`config.mk`:
```
export PLATFORM = ihp-sg13g2
export DESIGN_NAME = dsp_mult_stream_adapter
export DESIGN_NICKNAME = d
export VERILOG_FILES = /design/src/rtl/dsp_mult_stream_adapter.sv
export SDC_FILE = /design/constraint.sdc
export NUM_CORES = 1
export LEC_CHECK = 0
export ABC_AREA = 1
export BUFFER_PORTS_ARGS = -buffer_cell sg13g2_buf_4
export CELL_PAD_IN_SITES_DETAIL_PLACEMENT = 1
export CELL_PAD_IN_SITES_GLOBAL_PLACEMENT = 1
export CORE_MARGIN = 25
export CORE_UTILIZATION = 41
export DETAILED_ROUTE_END_ITERATION = 10
export PLACE_DENSITY = 0.89
export SLEW_MARGIN = 30
export SYNTH_ARGS = -nofsm -noshare
export SYNTH_HDL_FRONTEND = slang
export SYNTH_SLANG_ARGS = --single-unit
```
`constraint.sdc`:
```
create_clock -name clock_i -period 1.18 [get_ports clock_i]
set_clock_uncertainty 0.1 [all_clocks]
set_input_delay 0.295 -clock clock_i [delete_from_list [all_inputs] [get_ports clock_i]]
set_output_delay 0.295 -clock clock_i [all_outputs]
set_load 0.02 [all_outputs]
```
`src/rtl/dsp_mult_stream_adapter.sv`:
```
// Valid/ready wrapper around a fixed-latency DSP multiplier: registers operands onto the
// DSP inputs, captures z after DSP_LATENCY edges into a FWFT FIFO guarded by a credit count.
module dsp_mult_stream_adapter #(
    parameter int A_WIDTH     = 20,
    parameter int B_WIDTH     = 18,
    parameter int Z_WIDTH     = 38,
    parameter int DSP_LATENCY = 0,
    parameter int FIFO_DEPTH  = 4
) (
    input  logic                             clock_i,
    input  logic                             reset_n_i,
    input  logic                             s_valid_i,
    output logic                             s_ready_o,
    input  logic [A_WIDTH-1:0]               s_a_i,
    input  logic [B_WIDTH-1:0]               s_b_i,
    input  logic                             s_unsigned_a_i,
    input  logic                             s_unsigned_b_i,
    output logic [A_WIDTH-1:0]               dsp_a_o,
    output logic [B_WIDTH-1:0]               dsp_b_o,
    output logic                             dsp_unsigned_a_o,
    output logic                             dsp_unsigned_b_o,
    input  logic [Z_WIDTH-1:0]               dsp_z_i,
    output logic                             m_valid_o,
    input  logic                             m_ready_i,
    output logic [Z_WIDTH-1:0]               m_z_o,
    output logic [$clog2(FIFO_DEPTH+1)-1:0]  inflight_o
);

    localparam int CW = $clog2(FIFO_DEPTH + 1);
    localparam int PW = $clog2(FIFO_DEPTH);
    localparam int VW = DSP_LATENCY + 1;
    localparam logic [CW-1:0] DEPTH_C = CW'(FIFO_DEPTH);

    logic [A_WIDTH-1:0] dsp_a_q, dsp_a_d;
    logic [B_WIDTH-1:0] dsp_b_q, dsp_b_d;
    logic               dsp_ua_q, dsp_ua_d;
    logic               dsp_ub_q, dsp_ub_d;
    logic [VW-1:0]      vld_q, vld_d;
    logic [CW-1:0]      inflight_q, inflight_d;
    logic [CW-1:0]      count_q, count_d;
    logic [PW-1:0]      wr_ptr_q, wr_ptr_d;
    logic [PW-1:0]      rd_ptr_q, rd_ptr_d;
    logic [Z_WIDTH-1:0] mem_q [FIFO_DEPTH];

    logic accept, push, pop;

    // Credits cover pipeline plus FIFO, so a capture always finds a free slot.
    assign s_ready_o = reset_n_i & (inflight_q < DEPTH_C);
    assign accept    = s_valid_i & s_ready_o;
    assign push      = vld_q[DSP_LATENCY];
    assign pop       = m_valid_o & m_ready_i;

    assign dsp_a_o          = dsp_a_q;
    assign dsp_b_o          = dsp_b_q;
    assign dsp_unsigned_a_o = dsp_ua_q;
    assign dsp_unsigned_b_o = dsp_ub_q;
    assign m_valid_o        = (count_q != '0);
    assign m_z_o            = mem_q[rd_ptr_q];
    assign inflight_o       = inflight_q;

    always_comb begin
        dsp_a_d  = dsp_a_q;
        dsp_b_d  = dsp_b_q;
        dsp_ua_d = dsp_ua_q;
        dsp_ub_d = dsp_ub_q;
        if (accept) begin
            dsp_a_d  = s_a_i;
            dsp_b_d  = s_b_i;
            dsp_ua_d = s_unsigned_a_i;
            dsp_ub_d = s_unsigned_b_i;
        end

        vld_d = (vld_q << 1) | VW'(accept);

        case ({accept, pop})
            2'b10:   inflight_d = inflight_q + CW'(1);
            2'b01:   inflight_d = inflight_q - CW'(1);
            default: inflight_d = inflight_q;
        endcase

        case ({push, pop})
            2'b10:   count_d = count_q + CW'(1);
            2'b01:   count_d = count_q - CW'(1);
            default: count_d = count_q;
        endcase

        wr_ptr_d = wr_ptr_q + PW'(push);
        rd_ptr_d = rd_ptr_q + PW'(pop);
    end

    always_ff @(posedge clock_i) begin
        if (!reset_n_i) begin
            dsp_a_q    <= '0;
            dsp_b_q    <= '0;
            dsp_ua_q   <= 1'b0;
            dsp_ub_q   <= 1'b0;
            vld_q      <= '0;
            inflight_q <= '0;
            count_q    <= '0;
            wr_ptr_q   <= '0;
            rd_ptr_q   <= '0;
            for (int i = 0; i < FIFO_DEPTH; i++) begin
                mem_q[i] <= '0;
            end
        end else begin
            dsp_a_q    <= dsp_a_d;
            dsp_b_q    <= dsp_b_d;
            dsp_ua_q   <= dsp_ua_d;
            dsp_ub_q   <= dsp_ub_d;
            vld_q      <= vld_d;
            inflight_q <= inflight_d;
            count_q    <= count_d;
            wr_ptr_q   <= wr_ptr_d;
            rd_ptr_q   <= rd_ptr_d;
            if (push) begin
                mem_q[wr_ptr_q] <= dsp_z_i;
            end
        end
    end

endmodule

```
`ihp-sg13g2_excerpts/config.mk`:
```
# Some lines of ihp-sg13g2/config.mk
# The design's config.mk overrides what is set with ?=.
export DONT_USE_CELLS += \
sg13g2_lgcp_1 \
sg13g2_sighold \
sg13g2_slgcp_1 \
sg13g2_dfrbp_2
export IO_PLACER_V ?= Metal2
export IO_PLACER_H ?= Metal3
export MIN_ROUTING_LAYER    ?= Metal2
export MAX_ROUTING_LAYER    ?= Metal5
```
`ihp-sg13g2_excerpts/tech.lef`:
```
# Some lines of ihp-sg13g2/lef/sg13g2_tech.lef
LAYER Metal1
  TYPE ROUTING ;
  DIRECTION HORIZONTAL ;
  PITCH 0.42 ;
  WIDTH 0.16 ;
END Metal1
LAYER Metal2
  TYPE ROUTING ;
  DIRECTION VERTICAL ;
  PITCH 0.48 ;
  WIDTH 0.20 ;
END Metal2
LAYER Metal3
  TYPE ROUTING ;
  DIRECTION HORIZONTAL ;
  PITCH 0.42 ;
  WIDTH 0.20 ;
END Metal3
LAYER Metal4
  TYPE ROUTING ;
  DIRECTION VERTICAL ;
  PITCH 0.48 ;
  WIDTH 0.20 ;
END Metal4
LAYER Metal5
  TYPE ROUTING ;
  DIRECTION HORIZONTAL ;
  PITCH 0.42 ;
  WIDTH 0.20 ;
END Metal5
# Some lines of ihp-sg13g2/lef/sg13g2_stdcell.lef
SITE CoreSite
  CLASS CORE ;
  SIZE 0.48 BY 3.78 ;
END CoreSite
```
`ihp-sg13g2_excerpts/setRC.tcl`:
```
# Some lines of ihp-sg13g2/setRC.tcl
# kohm/um and pF/um, for estimates until the routed wires are extracted.
set_layer_rc -layer Metal2 -resistance 2.53519E-03 -capacitance 1.69121E-04
set_layer_rc -layer Metal3 -resistance 1.54329E-03 -capacitance 1.82832E-04
set_layer_rc -layer Metal4 -resistance 6.31424E-04 -capacitance 1.66454E-04
set_layer_rc -layer Metal5 -resistance 6.84051E-04 -capacitance 8.57431E-05
set_wire_rc -signal -resistance 2.07259E-03 -capacitance 1.73072E-04
set_wire_rc -clock -resistance 2.48603E-03 -capacitance 1.44812E-04
```
`ihp-sg13g2_excerpts/cells.lib`:
```
/* Excerpt of the cell library that the flow read, with its values unchanged. Cells: for some kinds
   of gate, the type with the most total area after synthesis of the first run. It also covers part
   of the worst setup path after synthesis of the first run. Some of that path's arcs have their
   delay table, in full. Where several tables fit an arc's edges, the slowest sets its delay; tables
   that set no delay on this path are left out. Other cells, attributes and tables are omitted. */
/* ihp-sg13g2/lib/sg13g2_stdcell_typ_1p20V_25C.lib */
library (sg13g2_stdcell_typ_1p20V_25C) {
  delay_model : table_lookup;
  capacitive_load_unit (1,pf);
  leakage_power_unit : "1pW";
  time_unit : "1ns";
  voltage_unit : "1V";
  input_threshold_pct_fall : 50;
  input_threshold_pct_rise : 50;
  nom_temperature : 25;
  nom_voltage : 1.2;
  output_threshold_pct_fall : 50;
  output_threshold_pct_rise : 50;
  slew_lower_threshold_pct_fall : 20;
  slew_lower_threshold_pct_rise : 20;
  slew_upper_threshold_pct_fall : 80;
  slew_upper_threshold_pct_rise : 80;
  operating_conditions (sg13g2_stdcell_typ_1p20V_25C) {
    process : 1;
    temperature : 25;
    voltage : 1.2;
  }
  lu_table_template (TIMING_DELAY_7x7ds1) {
    variable_1 : input_net_transition;
    variable_2 : total_output_net_capacitance;
  }
  cell (sg13g2_a21oi_1) {
    area : 9.072;
    cell_leakage_power : 114.477;
    pin (Y) {
      direction : "output";
      function : "!((A1*A2)+B1)";
    }
    pin (A1) {
      direction : "input";
      capacitance : 0.00301392;
    }
    pin (A2) {
      direction : "input";
      capacitance : 0.00304949;
    }
    pin (B1) {
      direction : "input";
      capacitance : 0.00287829;
    }
  }
  cell (sg13g2_a22oi_1) {
    area : 10.8486;
    pin (Y) {
      direction : "output";
      function : "!((A1*A2)+(B1*B2))";
      timing () {
        related_pin : "B1";
        timing_sense : negative_unate;
        timing_type : combinational;
        when : "(A1 * !A2)";
        cell_rise (TIMING_DELAY_7x7ds1) {
          index_1 ("0.0186, 0.0966, 0.174, 0.3294, 0.6408, 1.263, 2.5074");
          index_2 ("0.001, 0.0234, 0.039, 0.0648, 0.108, 0.18, 0.3");
          values ( \
            "0.0570122, 0.189285, 0.279486, 0.428416, 0.677611, 1.09264, 1.78424", \
            "0.0875936, 0.225227, 0.315707, 0.46484, 0.714441, 1.12967, 1.82213", \
            "0.108453, 0.259634, 0.350844, 0.499918, 0.749359, 1.16515, 1.85599", \
            "0.1374, 0.321113, 0.41991, 0.572738, 0.822456, 1.23777, 1.92887", \
            "0.176961, 0.416226, 0.535882, 0.70812, 0.969771, 1.38781, 2.07851", \
            "0.227735, 0.547114, 0.701041, 0.916426, 1.22169, 1.67299, 2.37297", \
            "0.292571, 0.718108, 0.926576, 1.20906, 1.60081, 2.14383, 2.92616" \
          );
        }
      }
    }
    pin (A1) {
      direction : "input";
      capacitance : 0.00310361;
    }
    pin (A2) {
      direction : "input";
      capacitance : 0.00309569;
    }
    pin (B1) {
      direction : "input";
      capacitance : 0.00303787;
    }
    pin (B2) {
      direction : "input";
      capacitance : 0.00301539;
    }
  }
  cell (sg13g2_buf_2) {
    area : 9.072;
    pin (X) {
      direction : "output";
      function : "A";
      timing () {
        related_pin : "A";
        timing_sense : positive_unate;
        timing_type : combinational;
        cell_rise (TIMING_DELAY_7x7ds1) {
          index_1 ("0.0186, 0.0966, 0.174, 0.3294, 0.6408, 1.263, 2.5074");
          index_2 ("0.001, 0.0468, 0.078, 0.1296, 0.216, 0.36, 0.6");
          values ( \
            "0.0560683, 0.126202, 0.169967, 0.241918, 0.362315, 0.562233, 0.895548", \
            "0.0935084, 0.164723, 0.20844, 0.280341, 0.400506, 0.601202, 0.934418", \
            "0.117733, 0.190429, 0.234213, 0.306203, 0.42641, 0.626761, 0.960431", \
            "0.152792, 0.229717, 0.272788, 0.344359, 0.46425, 0.664215, 0.997503", \
            "0.200937, 0.287749, 0.330368, 0.401223, 0.520785, 0.719891, 1.05289", \
            "0.26609, 0.368462, 0.411913, 0.48229, 0.601108, 0.800279, 1.13212", \
            "0.354724, 0.48041, 0.528316, 0.600564, 0.719995, 0.917843, 1.24889" \
          );
        }
      }
    }
    pin (A) {
      direction : "input";
      capacitance : 0.00261926;
    }
  }
  cell (sg13g2_dfrbpq_1) {
    area : 48.9888;
    cell_leakage_power : 510.516;
    pin (Q) {
      direction : "output";
      function : "IQ";
    }
    pin (CLK) {
      direction : "input";
      capacitance : 0.00276968;
    }
    pin (D) {
      direction : "input";
      capacitance : 0.00141962;
    }
    pin (RESET_B) {
      direction : "input";
      capacitance : 0.00508666;
    }
    ff (IQ,IQN) {
      clear : "RESET_B'";
      clocked_on : "CLK";
      next_state : "D";
    }
  }
  cell (sg13g2_inv_2) {
    area : 7.2576;
    pin (Y) {
      direction : "output";
      function : "!(A)";
      timing () {
        related_pin : "A";
        timing_sense : negative_unate;
        timing_type : combinational;
        cell_rise (TIMING_DELAY_7x7ds1) {
          index_1 ("0.0186, 0.0966, 0.174, 0.3294, 0.6408, 1.263, 2.5074");
          index_2 ("0.001, 0.0468, 0.078, 0.1296, 0.216, 0.36, 0.6");
          values ( \
            "0.0178818, 0.0843021, 0.127549, 0.198992, 0.318416, 0.517816, 0.849262", \
            "0.0336635, 0.126716, 0.171697, 0.243441, 0.362913, 0.562381, 0.893961", \
            "0.0413265, 0.160105, 0.210484, 0.285225, 0.40538, 0.604393, 0.936297", \
            "0.0504743, 0.212087, 0.275556, 0.362528, 0.490817, 0.692684, 1.02415", \
            "0.0607632, 0.287058, 0.372857, 0.486796, 0.641531, 0.862875, 1.20346", \
            "0.0707555, 0.383972, 0.507, 0.661913, 0.86813, 1.14253, 1.5285", \
            "0.0768273, 0.504002, 0.678295, 0.903117, 1.18919, 1.56176, 2.05379" \
          );
        }
      }
    }
    pin (A) {
      direction : "input";
      capacitance : 0.00567488;
    }
  }
  cell (sg13g2_mux2_1) {
    area : 18.144;
    cell_leakage_power : 246.339;
    pin (X) {
      direction : "output";
      function : "(!S*A0)+(S*A1)";
    }
    pin (A0) {
      direction : "input";
      capacitance : 0.00278055;
    }
    pin (A1) {
      direction : "input";
      capacitance : 0.00288461;
    }
    pin (S) {
      direction : "input";
      capacitance : 0.00505031;
    }
  }
  cell (sg13g2_nand2_1) {
    area : 7.2576;
    cell_leakage_power : 81.2456;
    pin (Y) {
      direction : "output";
      function : "!(A*B)";
    }
    pin (A) {
      direction : "input";
      capacitance : 0.00288593;
    }
    pin (B) {
      direction : "input";
      capacitance : 0.00297812;
    }
  }
  cell (sg13g2_o21ai_1) {
    area : 9.072;
    cell_leakage_power : 126.64;
    pin (Y) {
      direction : "output";
      function : "!((A1+A2)*B1)";
    }
    pin (A1) {
      direction : "input";
      capacitance : 0.00337155;
    }
    pin (A2) {
      direction : "input";
      capacitance : 0.0033406;
    }
    pin (B1) {
      direction : "input";
      capacitance : 0.00320963;
    }
  }
}
```
# After elaboration in Yosys (flattened, before gate mapping)
# Memory sizes are Yosys's and may differ from the RTL's. A register that Yosys moved wholly into a read port is not among the register bits.
# Cells that the tools add are included.
totals:
  ramBits: 152
  regBits: 51
  mem_count: 1
  elab_cells: 38
  rom_bits: 0
  latchBits: 0
memory_table:
  columns: ["memory", "depth", "word_bits", "read_ports", "rd_clocked_by_memory_dff", "wr", "line_no", "source"]
  rows:
  - ["mem_q", 4, 38, 1, 1, 4, "43", "logic [Z_WIDTH-1:0] mem_q [FIFO_DEPTH];"]
classes:
  magnitude_cmp: 1
  div: 0
  add_sub_neg: 6
  bitwise: 3
  multipliers: 0
  n_reduce_logical: 4
  n_mux: 10
  shift: 0
  eq_ne: 4
op_table:
  columns: ["operator", "count"]
  rows:
  - ["2-to-1 mux 38 bit", 1]
  - ["OR reduction 38 bit", 1]
  - ["case mux 3 bit (2 select lines)", 2]
  - ["adder 3 x 1 -> 3 bit (second input constant)", 2]
  - ["subtractor 3 x 1 -> 3 bit (second input constant)", 2]
  - ["2-to-1 mux 1 bit", 5]
  - ["adder 2 x 1 -> 2 bit", 2]
  - ["equality test 2 x 1 -> 1 bit (second input constant)", 2]
  - ["equality test 2 bit (second input constant)", 2]
  - ["2-to-1 mux 2 bit", 2]
  - ["nonzero test 2 bit", 2]
  - ["bitwise AND 1 bit", 3]
  - ["< comparator 3 bit (second input constant)", 1]
  - ["nonzero test 3 bit", 1]

# Logic depth before layout (Yosys ltp)
# Gate-level depths: netlist of the first run.
logic_depth:
  word_depth: 5
  depth_mapped: 10
  depth_no_buf: 9

# Worst setup path before layout of the first run
# OpenSTA, ideal clock, no wires.
synth_timing:
  path_type: "register -> output"
  from: "register rd_ptr_q[0] (netlist name)"
  to: "output m_z_o[17]"
  setup_slack_ns: -0.002
  stages_incl_launch_ff: 7
  path_buffers: 3
  arrival_time_ns: 0.787
  path_cell_list: "dfrbpq_1 > buf_2 > inv_2 > buf_2 > buf_1 > nand2_1 > a22oi_1"
synth_rtl:
  columns: ["element", "line_no", "source"]
  rows:
  - ["end: declaration", "25", "output logic [Z_WIDTH-1:0] m_z_o,"]

# The excerpt's cells in the synthesized netlist of the first run
synth_cell_usage:
  columns: ["cell_type", "count", "total_area_um2"]
  rows:
  - ["dfrbpq_1", 203, 9944.7]
  - ["o21ai_1", 162, 1469.7]
  - ["nand2_1", 198, 1437.0]
  - ["a21oi_1", 85, 771.1]
  - ["mux2_1", 38, 689.5]
  - ["a22oi_1", 39, 423.1]
  - ["buf_2", 27, 244.9]
  - ["inv_2", 2, 14.5]
  - ["other types (15)", 286, 2128.3]
  - ["total", 1040, 17122.8]

# Worst setup path after synthesis of the first run, arc by arc
# OpenSTA, ideal clock, no wires.
synth_path_start:
  path_type: "register -> output"
  launch_clk_at_ns: 0.0000
synth_path_arcs:
  columns: ["cell_type", "pins", "edges", "input_transition_ns", "fanout", "load_cap_pF", "arc_delay_ns"]
  rows:
  - ["dfrbpq_1", "CLK->Q", "rise->fall", 0.0000, 1, 0.0026, 0.1492]
  - ["buf_2", "A->X", "fall->fall", 0.0190, 6, 0.0171, 0.0828]
  - ["inv_2", "A->Y", "fall->rise", 0.0390, 6, 0.0141, 0.0430]
  - ["buf_2", "A->X", "rise->rise", 0.0393, 10, 0.0281, 0.1077]
  - ["buf_1", "A->X", "rise->rise", 0.0682, 10, 0.0293, 0.1533]
  - ["nand2_1", "A->Y", "rise->fall", 0.1275, 1, 0.0029, 0.0684]
  - ["a22oi_1", "B1->Y", "fall->rise", 0.0490, 1, 0.0200, 0.1829]
synth_capture:
  arrival_time_ns: 0.7874
  required_time_ns: 0.7850
  setup_slack_ns: -0.0024

==> results of run 1 <==
-- per-layer routing --
layer   GRT usage  vias up
Metal1          -     4329
Metal5          0        -
Metal4          0        0
Metal3      0.125      111
Metal2      0.235     3931
-- what timing repair did --
| item | in CTS | in global routing |
|---|---|---|
| hold endpoints to repair | 0 | 0 |
| resized for setup | 94 | 58 |
| hold buffers | 0 | 0 |
| endpoints found under the setup margin | 41 | 150 |
| pin swaps | 31 | 39 |
| setup buffers | 8 | 15 |
-- cells in the final DEF, fill, tap and decap left out --
cell,instances
tiehi,203
dfrbpq_1,197
buf_4,193
o21ai_1,162
nand2_1,156
inv_1,120
a21oi_1,60
nor2_1,47
nand2_2,45
nand3_1,42
buf_1,42
buf_8,41
buf_16,41
a22oi_1,39
mux2_1,38
buf_2,37
a21oi_2,25
nor2_2,7
inv_2,6
dfrbpq_2,6
nor3_1,4
inv_4,2
xnor2_1,2
nor2b_1,2
nand2b_2,1
nor2b_2,1
xor2_1,1
-- Yosys cell counts, types with 2 or more instances --
master	instances	share of area
buf_2	27	0.014
buf_4	12	0.010
xnor2_1	2	0.0017
mux2_1	38	0.040
buf_8	3	0.0041
nand3_1	42	0.022
buf_1	34	0.014
a21oi_1	85	0.045
nor2_2	3	0.0019
nand2_1	198	0.084
nor2_1	51	0.022
dfrbpq_1	203	0.58
o21ai_1	162	0.086
nor2b_1	3	0.0016
inv_1	125	0.040
a22oi_1	39	0.025
nor3_1	4	0.0021
inv_2	2	0.00085
nand2_2	3	0.0019
-- cell type report --
| type | count | area (µm²) |
|---|---|---|
| repair buffers | 320 | 4840 |
| tie cells | 203 | 1470 |
| multi-input cells | 632 | 6040 |
| clock buffers | 34 | 1430 |
| inverters | 128 | 719 |
| flip-flops and latches | 203 | 9960 |
| fillers | 2645 | 16300 |
-- worst max-delay path, delay by kind of cell, from the launching register on --
kind	cells	cell delay, ns
buffers and inverters	5	0.45
AOI/OAI and AO/OA	1	0.10
DFF	1	0.23
and+or+nand+nor	1	0.05
-- registers in the layout, indices dropped and copies added (netlist names), 2 cells and up --
| name | count |
|---|---|
| inflight_o | 3 |
| rd_ptr_q | 2 |
| dsp_a_o | 20 |
| wr_ptr_q | 2 |
| dsp_b_o | 18 |
| count_q | 3 |
| mem_q | 152 |
-- worst paths after layout --
| check | from | to | slack (ns) |
|---|---|---|---|
| setup / recovery | rd_ptr_q[0]$_SDFF_PN0_ | m_z_o[8] | -0.35 |
| hold / removal | s_a_i[10] | dsp_a_o[10]$_SDFFE_PN0P_ | 0.07 |
| setup reg to reg | count_q[2]$_SDFFE_PN0P_ | inflight_o[2]$_SDFFE_PN0P_ | 0.02 |
| hold reg to reg | count_q[2]$_SDFFE_PN0P_ | count_q[2]$_SDFFE_PN0P_ | 0.17 |
-- report_power, final --
part	internal [mW]	switching, mW	total [mW]
logic	2.29	2.29	4.58
registers	10.1	0.263	10.3
clock network	3.86	2.08	5.94
-- metrics by stage --
step | setup TNS (ns) | instances | instance area (µm²)
2_1_floorplan | 0 | 1242 | 18600
3_3_place_gp | -2.85 | 1464 | 22000
3_5_place_dp | -7.82 | 1464 | 22000
4_1_cts | -12.38 | 1505 | 24000
5_1_grt | -14.81 | 1520 | 24500
6_report | -11.34 | 1520 | 24500
-- cells by family after synthesis --
| group | count (synthesis) | synth area share |
|---|---|---|
| AO/OA/AOI/OAI | 286 | 0.156 |
| XOR/XNOR | 3 | 0.00254 |
| buffers and inverters | 204 | 0.0842 |
| flip-flops | 203 | 0.581 |
| multiplexers | 38 | 0.0403 |
| other | 1 | 0.000424 |
| AND/OR/NAND/NOR | 305 | 0.136 |
==> impl_metrics.env, run 1 <==
export IMPL_maxCapViolCount=0
export IMPL_power_mw=20.8
export IMPL_ys_types=23
export IMPL_diodes=0
export IMPL_die_area_um2=64700
export IMPL_slowest_stage="dfrbpq_2"
export IMPL_tap_cells=0
export IMPL_h_tree_depth=2
export IMPL_critPathKind="reg -> out"
export IMPL_dp_hpwl_um=32700
export IMPL_placementRows=53
export IMPL_wl_metal3_um=17400
export IMPL_clkTransAtPathRegs_ns=0.03
export IMPL_power_density_nw_per_um2=852
export IMPL_cts_buffers=31
export IMPL_start_util=0.420
export IMPL_clock_fmax_mhz=654
export IMPL_p_leak_nw=1050
export IMPL_whs_ns=0.0689
export IMPL_required_ns=0.78
export IMPL_vias=8371
export IMPL_drv_fanout=0
export IMPL_insertion_delay_ns=0.30
export IMPL_min_period_ns=1.53
export IMPL_tightest_slew_ns=0.212
export IMPL_drc_errors=0
export IMPL_grt_pass1_vias=8824
export IMPL_clockBufferDepth=3
export IMPL_ir_drop_mv=37.0
export IMPL_tritoncts="done"
export IMPL_drt_pass1_iterations=4
export IMPL_wl_um=44200
export IMPL_syn_area_um2=17100
export IMPL_ant_nets=0
export IMPL_slew_headroom=0.916
export IMPL_wl_per_cell_um=29.1
export IMPL_place_ws_ns=-0.121
export IMPL_start_kind="register"
export IMPL_yosysWarnings=1
export IMPL_cts_root_buf="buf_8"
export IMPL_path_cells="inv_4 -> buf_16 -> buf_16 -> buf_2 -> nand2_1 -> a22oi_1 -> buf_4"
export IMPL_fin_util=0.600
export IMPL_place_congestion=0.556
export IMPL_finalHoldViolCount=0
export IMPL_drive_above_1_share=0.266
export IMPL_metal4_length_um=836
export IMPL_grt_ovfl_total=0
export IMPL_vias_per_cell=5.51
export IMPL_rsz0062_at_grt="true"
export IMPL_dieHeight_um=254
export IMPL_syn_inst=1040
export IMPL_routedLengthmetal2_um=26000
export IMPL_holdPathStages=3
export IMPL_violations="setup timing"
export IMPL_final_max_slew_violation_count=0
export IMPL_crit_path_max_fanout=7
export IMPL_finalSetupViolations=38
export IMPL_grt_max_degree=9
export IMPL_synth_seq_cells=203
export IMPL_crit_top_cell="buf_16"
export IMPL_top_layer="Metal4"
export IMPL_grt_pass1_wl_um=65800
export IMPL_grt_antenna_before_repair=0
export IMPL_core_area_um2=40800
export IMPL_finalCritPeriodShare=1.30
export IMPL_port_buffers=164
export IMPL_die_w_um=254
export IMPL_synth_seq_area_share=0.581
export IMPL_initialDrtViolationCount=528
export IMPL_setup_ws_ns=-0.349
export IMPL_min_path_type="in -> reg"
export IMPL_yosys_most_used_dff="dfrbpq_1"
export IMPL_arrival_ns=1.13
export IMPL_grt_total_usage=0.0871
export IMPL_syn_area_per_cell_um2=16.5
export IMPL_clock_sinks=203
export IMPL_ff2ff_path_depth=8
export IMPL_slowest_delay_ns=0.23
export IMPL_outcome="complete, but fails checks"
export IMPL_final_nets=1601
export IMPL_syn_to_final_growth_pct=42.8
export IMPL_end_kind="output pin"
export IMPL_ioPinCount=165
Power figures use the tool's default switching activity.
==> run 2, diff against run 1 <==
SETUP_SLACK_MARGIN = 0.15   (was unset)
TNS_END_PERCENT = 10   (was unset)
==> run 2 against run 1 <==
The flow still finishes with violations (setup timing). Register-to-register slack worse by 0.03 ns. Sequential share of layout area down 2.4 points. First-iteration DRC count up 9.5%. Flip-flop and latch count unchanged. Final area up 7.1%. Sequential power about the same. Critical path type unchanged. Critical endpoint is now m_z_o[29]. Largest cell class unchanged. Highest routed layer unchanged.
==> impl_metrics.env, run 2 (same netlist as run 1, synthesis figures left out) <==
export IMPL_outcome="complete, but fails checks"
export IMPL_violations="setup timing"
export IMPL_critPathKind="reg -> out"
export IMPL_wl_um=49900
export IMPL_mostFrequentLayoutCell="tiehi"
export IMPL_clockBufferDepth=3
export IMPL_min_path_type="in -> reg"
export IMPL_vias=8719
export IMPL_cts_buffers=31
export IMPL_largest_register_ffs=152
export IMPL_p_leak_nw=996
export IMPL_tap_cells=0
export IMPL_slew_headroom=0.902
export IMPL_placementRows=53
export IMPL_largest_register="mem_q"
export IMPL_final_nets=1590
export IMPL_grt_antenna_before_repair=0
export IMPL_min_period_ns=1.51
export IMPL_grt_pass1_vias=9228
export IMPL_ioPinCount=165
export IMPL_dp_hpwl_um=33600
export IMPL_dpl_cell_count=1471
export IMPL_arrival_ns=1.12
export IMPL_cts_hold_buf=0
export IMPL_h_tree_depth=2
export IMPL_port_buffers=164
export IMPL_end_kind="output pin"
export IMPL_clkTransAtPathRegs_ns=0.03
export IMPL_clock_fmax_mhz=661
export IMPL_finalHoldViolCount=0
export IMPL_cts_root_buf="buf_8"
export IMPL_finalCritPeriodShare=1.28
export IMPL_final_max_slew_violation_count=0
export IMPL_ir_drop_mv=14.8
export IMPL_power_mw=21.7
export IMPL_place_congestion=0.552
export IMPL_required_ns=0.78
export IMPL_setup_ws_ns=-0.332
export IMPL_clock_sinks=203
export IMPL_start_util=0.420
export IMPL_initialDrtViolationCount=578
export IMPL_vias_per_cell=5.78
export IMPL_crit_path_max_fanout=8
export IMPL_grt_ovfl_total=0
export IMPL_diodes=0
export IMPL_syn_to_final_growth_pct=53.0
export IMPL_die_area_um2=64700
export IMPL_die_w_um=254
export IMPL_ant_nets=0
export IMPL_power_density_nw_per_um2=828
export IMPL_stdcell_count=1509
export IMPL_tritoncts="done"
export IMPL_grt_pass1_wl_um=70000
export IMPL_grt_total_usage=0.0933
export IMPL_core_area_um2=40800
export IMPL_drv_fanout=0
export IMPL_tightest_slew_ns=0.245
export IMPL_insertion_delay_ns=0.31
export IMPL_grt_max_degree=9
export IMPL_mostFrequentLayoutCells="tiehi, o21ai_1, dfrbpq_1, buf_4, inv_1"
export IMPL_wl_per_cell_um=33.1
export IMPL_dieHeight_um=254
export IMPL_drc_errors=0
export IMPL_finalSetupViolations=41
export IMPL_drive_above_1_share=0.342
export IMPL_start_kind="register"
export IMPL_fin_util=0.642
export IMPL_maxCapViolCount=0
export IMPL_drt_pass1_iterations=4
export IMPL_rsz0062_at_grt="true"
run 2: changes by cell type in the layout (fill, tap and decap cells not counted), sizes merged:
cell  before  now
buf      354  343
run 2: area by class of cell:
type                            instances  area (µm²)
Clock buffer                           34        1430
Timing Repair Buffer                  309        6250
Multi-Input combinational cell        632        6250
Fill cell                            2469       14600
Sequential cell                       203       10000
Inverter                              128         751
Tie cell                              203        1470
run 2: final timing paths:
| path | startpoint | end | slack [ns] | cells after the start |
|---|---|---|---|---|
| setup / recovery | rd_ptr_q[0]$_SDFF_PN0_ | m_z_o[29] | -0.33 | 7 |
| hold / removal | s_b_i[15] | dsp_b_o[15]$_SDFFE_PN0P_ | 0.07 | 3 |
| setup reg to reg | wr_ptr_q[1]$_SDFF_PN0_ | mem_q[3][1]$_DFFE_PP_ | -0.01 | 5 |
| hold reg to reg | mem_q[0][23]$_SDFFCE_PN0P_ | mem_q[0][23]$_SDFFCE_PN0P_ | 0.19 | 2 |
run 2: per-layer routing:
layer	global-route usage	wire (µm)	up-vias
Metal5	0	0	-
Metal4	0.00120	1720	0
Metal3	0.132	19300	211
Metal2	0.254	28900	4207
Metal1	-	-	4301
run 2: power breakdown:
group	switching, mW	total, mW	internal, mW
registers	0.329	10.4	10.1
clock network	2.11	5.97	3.86
logic	2.45	5.28	2.83
run 2: worst max-delay path: stages, from the launching register on:
cell,delay (ns)
dfrbpq_2,0.21
buf_8,0.10
inv_16,0.04
buf_16,0.08
buf_8,0.07
nand2_2,0.05
a22oi_1,0.12
buf_4,0.15
run 2: timing repair:
action                                  in CTS  in global routing
pin swaps                                   83                 78
setup buffers                                3                  1
resized for setup                          226                137
endpoints found under the setup margin     227                271
run 2: stage by stage:
step / hold slack (ns) / instance area, µm² / setup slack (ns) / TNS [ns]
2_1_floorplan: 0.159 / 19000 / 0.0584 / 0
3_3_place_gp: 0.172 / 22200 / -0.0483 / -0.478
3_5_place_dp: 0.182 / 22200 / -0.128 / -3.18
4_1_cts: 0.0471 / 25300 / -0.327 / -11.53
5_1_grt: 0.0449 / 26200 / -0.420 / -15.35
6_report: 0.0718 / 26200 / -0.332 / -10.90
==> run 3, diff against run 2 <==
CORE_UTILIZATION = 45   (was 41)
PLACE_DENSITY = 0.92   (was 0.89)
clock period = 1.6 ns   (was 1.18 ns; I/O delays follow)
==> run 3 against run 2 <==
The run still ends with setup timing unresolved. Count of clock-buffer cells in the layout is the same. Final area is 11% lower. Clock power down 27%. Setup slack better by 0.21 ns. Non-clock buffer count decreased by 23. Die area shrank 7.2%. Largest power group unchanged.
==> impl_metrics.env, run 3 (same netlist as run 1, synthesis figures left out) <==
export IMPL_outcome="complete, but fails checks"
export IMPL_violations="setup timing"
export IMPL_start_util=0.457
export IMPL_wl_um=42800
export IMPL_p_int_mw=11.6
export IMPL_vias_per_cell=5.48
export IMPL_mostFrequentLayoutCell="tiehi"
export IMPL_die_area_um2=60100
export IMPL_finalSetupTns_ns=-0.632
export IMPL_ioPinCount=165
export IMPL_rsz0062_at_grt="true"
export IMPL_place_congestion=0.572
export IMPL_fillers=2430
export IMPL_vias=8149
export IMPL_multi_input_area_um2=5820
export IMPL_crit_path_max_fanout=8
export IMPL_placementRows=51
export IMPL_use_metal4=0.00248
export IMPL_p_leak_nw=892
export IMPL_setup_ws_ns=-0.122
export IMPL_insertion_delay_ns=0.30
export IMPL_dp_hpwl_um=32200
export IMPL_grt_busiest_layer="Metal2"
export IMPL_ff_latch_area_um2=9950
export IMPL_tritoncts="done"
export IMPL_wl_per_cell_um=28.8
export IMPL_grt_total_usage=0.0909
export IMPL_slew_headroom=0.741
export IMPL_required_ns=1.10
export IMPL_finalHoldViolCount=0
export IMPL_mostFrequentLayoutCells="tiehi, dfrbpq_1, nand2_1, buf_4, o21ai_1"
export IMPL_p_seq_frac=0.511
export IMPL_whs_ns=0.174
export IMPL_clock_fmax_mhz=581
export IMPL_min_path_type="in -> reg"
export IMPL_placed_area_um2=21200
export IMPL_clockBufferDepth=3
export IMPL_drv_fanout=0
export IMPL_p_clk_frac=0.294
export IMPL_drive_above_1_share=0.197
export IMPL_port_buffers=164
export IMPL_core_area_um2=37500
export IMPL_pwr_share_comb=0.195
export IMPL_grt_ovfl_total=0
export IMPL_grt_pass1_vias=8764
export IMPL_initialDrtViolationCount=411
export IMPL_ir_drop_mv=8.22
export IMPL_final_nets=1567
export IMPL_ant_nets=0
export IMPL_groute_layer_metal2_usage=0.241
export IMPL_start_kind="register"
export IMPL_grt_max_degree=9
export IMPL_cts_hold_buf=0
export IMPL_die_w_um=245
export IMPL_min_period_ns=1.72
export IMPL_clkTransAtPathRegs_ns=0.03
export IMPL_syn_to_final_growth_pct=36.1
export IMPL_cts_root_buf="buf_8"
export IMPL_drt_pass1_iterations=4
export IMPL_holdPathStages=3
export IMPL_end_kind="output pin"
export IMPL_p_sw_mw=3.25
export IMPL_stdcell_area_um2=23300
export IMPL_drc_errors=0
export IMPL_ff2ff_path_depth=4
export IMPL_power_density_nw_per_um2=637
export IMPL_largest_register_ffs=152
export IMPL_switching_share=0.218
export IMPL_grt_antenna_before_repair=0
export IMPL_dieHeight_um=245
export IMPL_tightest_slew_ns=0.650
export IMPL_place_ws_ns=0.0562
export IMPL_h_tree_depth=2
export IMPL_critPathKind="reg -> out"
export IMPL_grt_pass1_wl_um=64600
export IMPL_clock_sinks=203
export IMPL_fin_util=0.622
export IMPL_maxCapViolCount=0
export IMPL_final_max_slew_violation_count=0
export IMPL_metal3_usage=0.132
export IMPL_arrival_ns=1.22
export IMPL_diodes=0
export IMPL_tap_cells=0
export IMPL_cts_buffers=31
export IMPL_largest_register="mem_q"
export IMPL_finalSetupViolations=21
export IMPL_finalCritPeriodShare=1.08
==> run 3: metrics by stage <==
step                      std cells  power (mW)
final                          1486        14.9
after global routing           1486        15.3
after CTS                      1485        14.7
after detailed placement       1447        10.0
after global placement         1447        9.96
after floorplan                1242        8.83
==> run 3: final cells by class <==
class / count / area share
inverter: 128 / 0.0308
clock buffer: 34 / 0.0615
multi-input combinational: 632 / 0.250
sequential: 203 / 0.427
timing repair buffer: 286 / 0.168
tie: 203 / 0.0632
==> run 3: power by group through the flow <==
stage                     Clock [mW]  Sequential (mW)  Combinational, mW
after floorplan                    0             7.68               1.16
after global placement             0             7.62               2.34
after detailed placement           0             7.64               2.40
after CTS                       4.39             7.60               2.72
after global routing            4.57             7.63               3.12
final                           4.36             7.60               2.89
==> run 3: critical path, cell delays in order, from the launching register on <==
cell and delay, ns:
dfrbpq_2 0.23, inv_8 0.06, buf_8 0.09, buf_1 0.08
nand2_1 0.10, a22oi_1 0.18, buf_4 0.16
==> run 3: final timing paths <==
kind                         startpoint                    endpoint  slack [ns]
min reg2reg  mem_q[2][37]$_SDFFCE_PN0P_  mem_q[2][37]$_SDFFCE_PN0P_        0.19
max reg2reg             push$_SDFF_PN0_  mem_q[1][24]$_SDFFCE_PN0P_        0.12
max              rd_ptr_q[0]$_SDFF_PN0_                    m_z_o[6]       -0.12
min                           s_b_i[13]    dsp_b_o[13]$_SDFFE_PN0P_        0.17
==> run 3: timing repair <==
action,4_1_cts,5_1_grt
pin swaps,10,46
setup endpoints to repair,43,70
setup buffers,4,1
gates resized for setup,70,34
==> run 3: routing by layer <==
| layer | wire [µm] | up-vias |
|---|---|---|
| Metal3 | 17100 | 110 |
| Metal1 | - | 4252 |
| Metal2 | 24900 | 3787 |
| Metal4 | 804 | 0 |
| Metal5 | 0 | - |
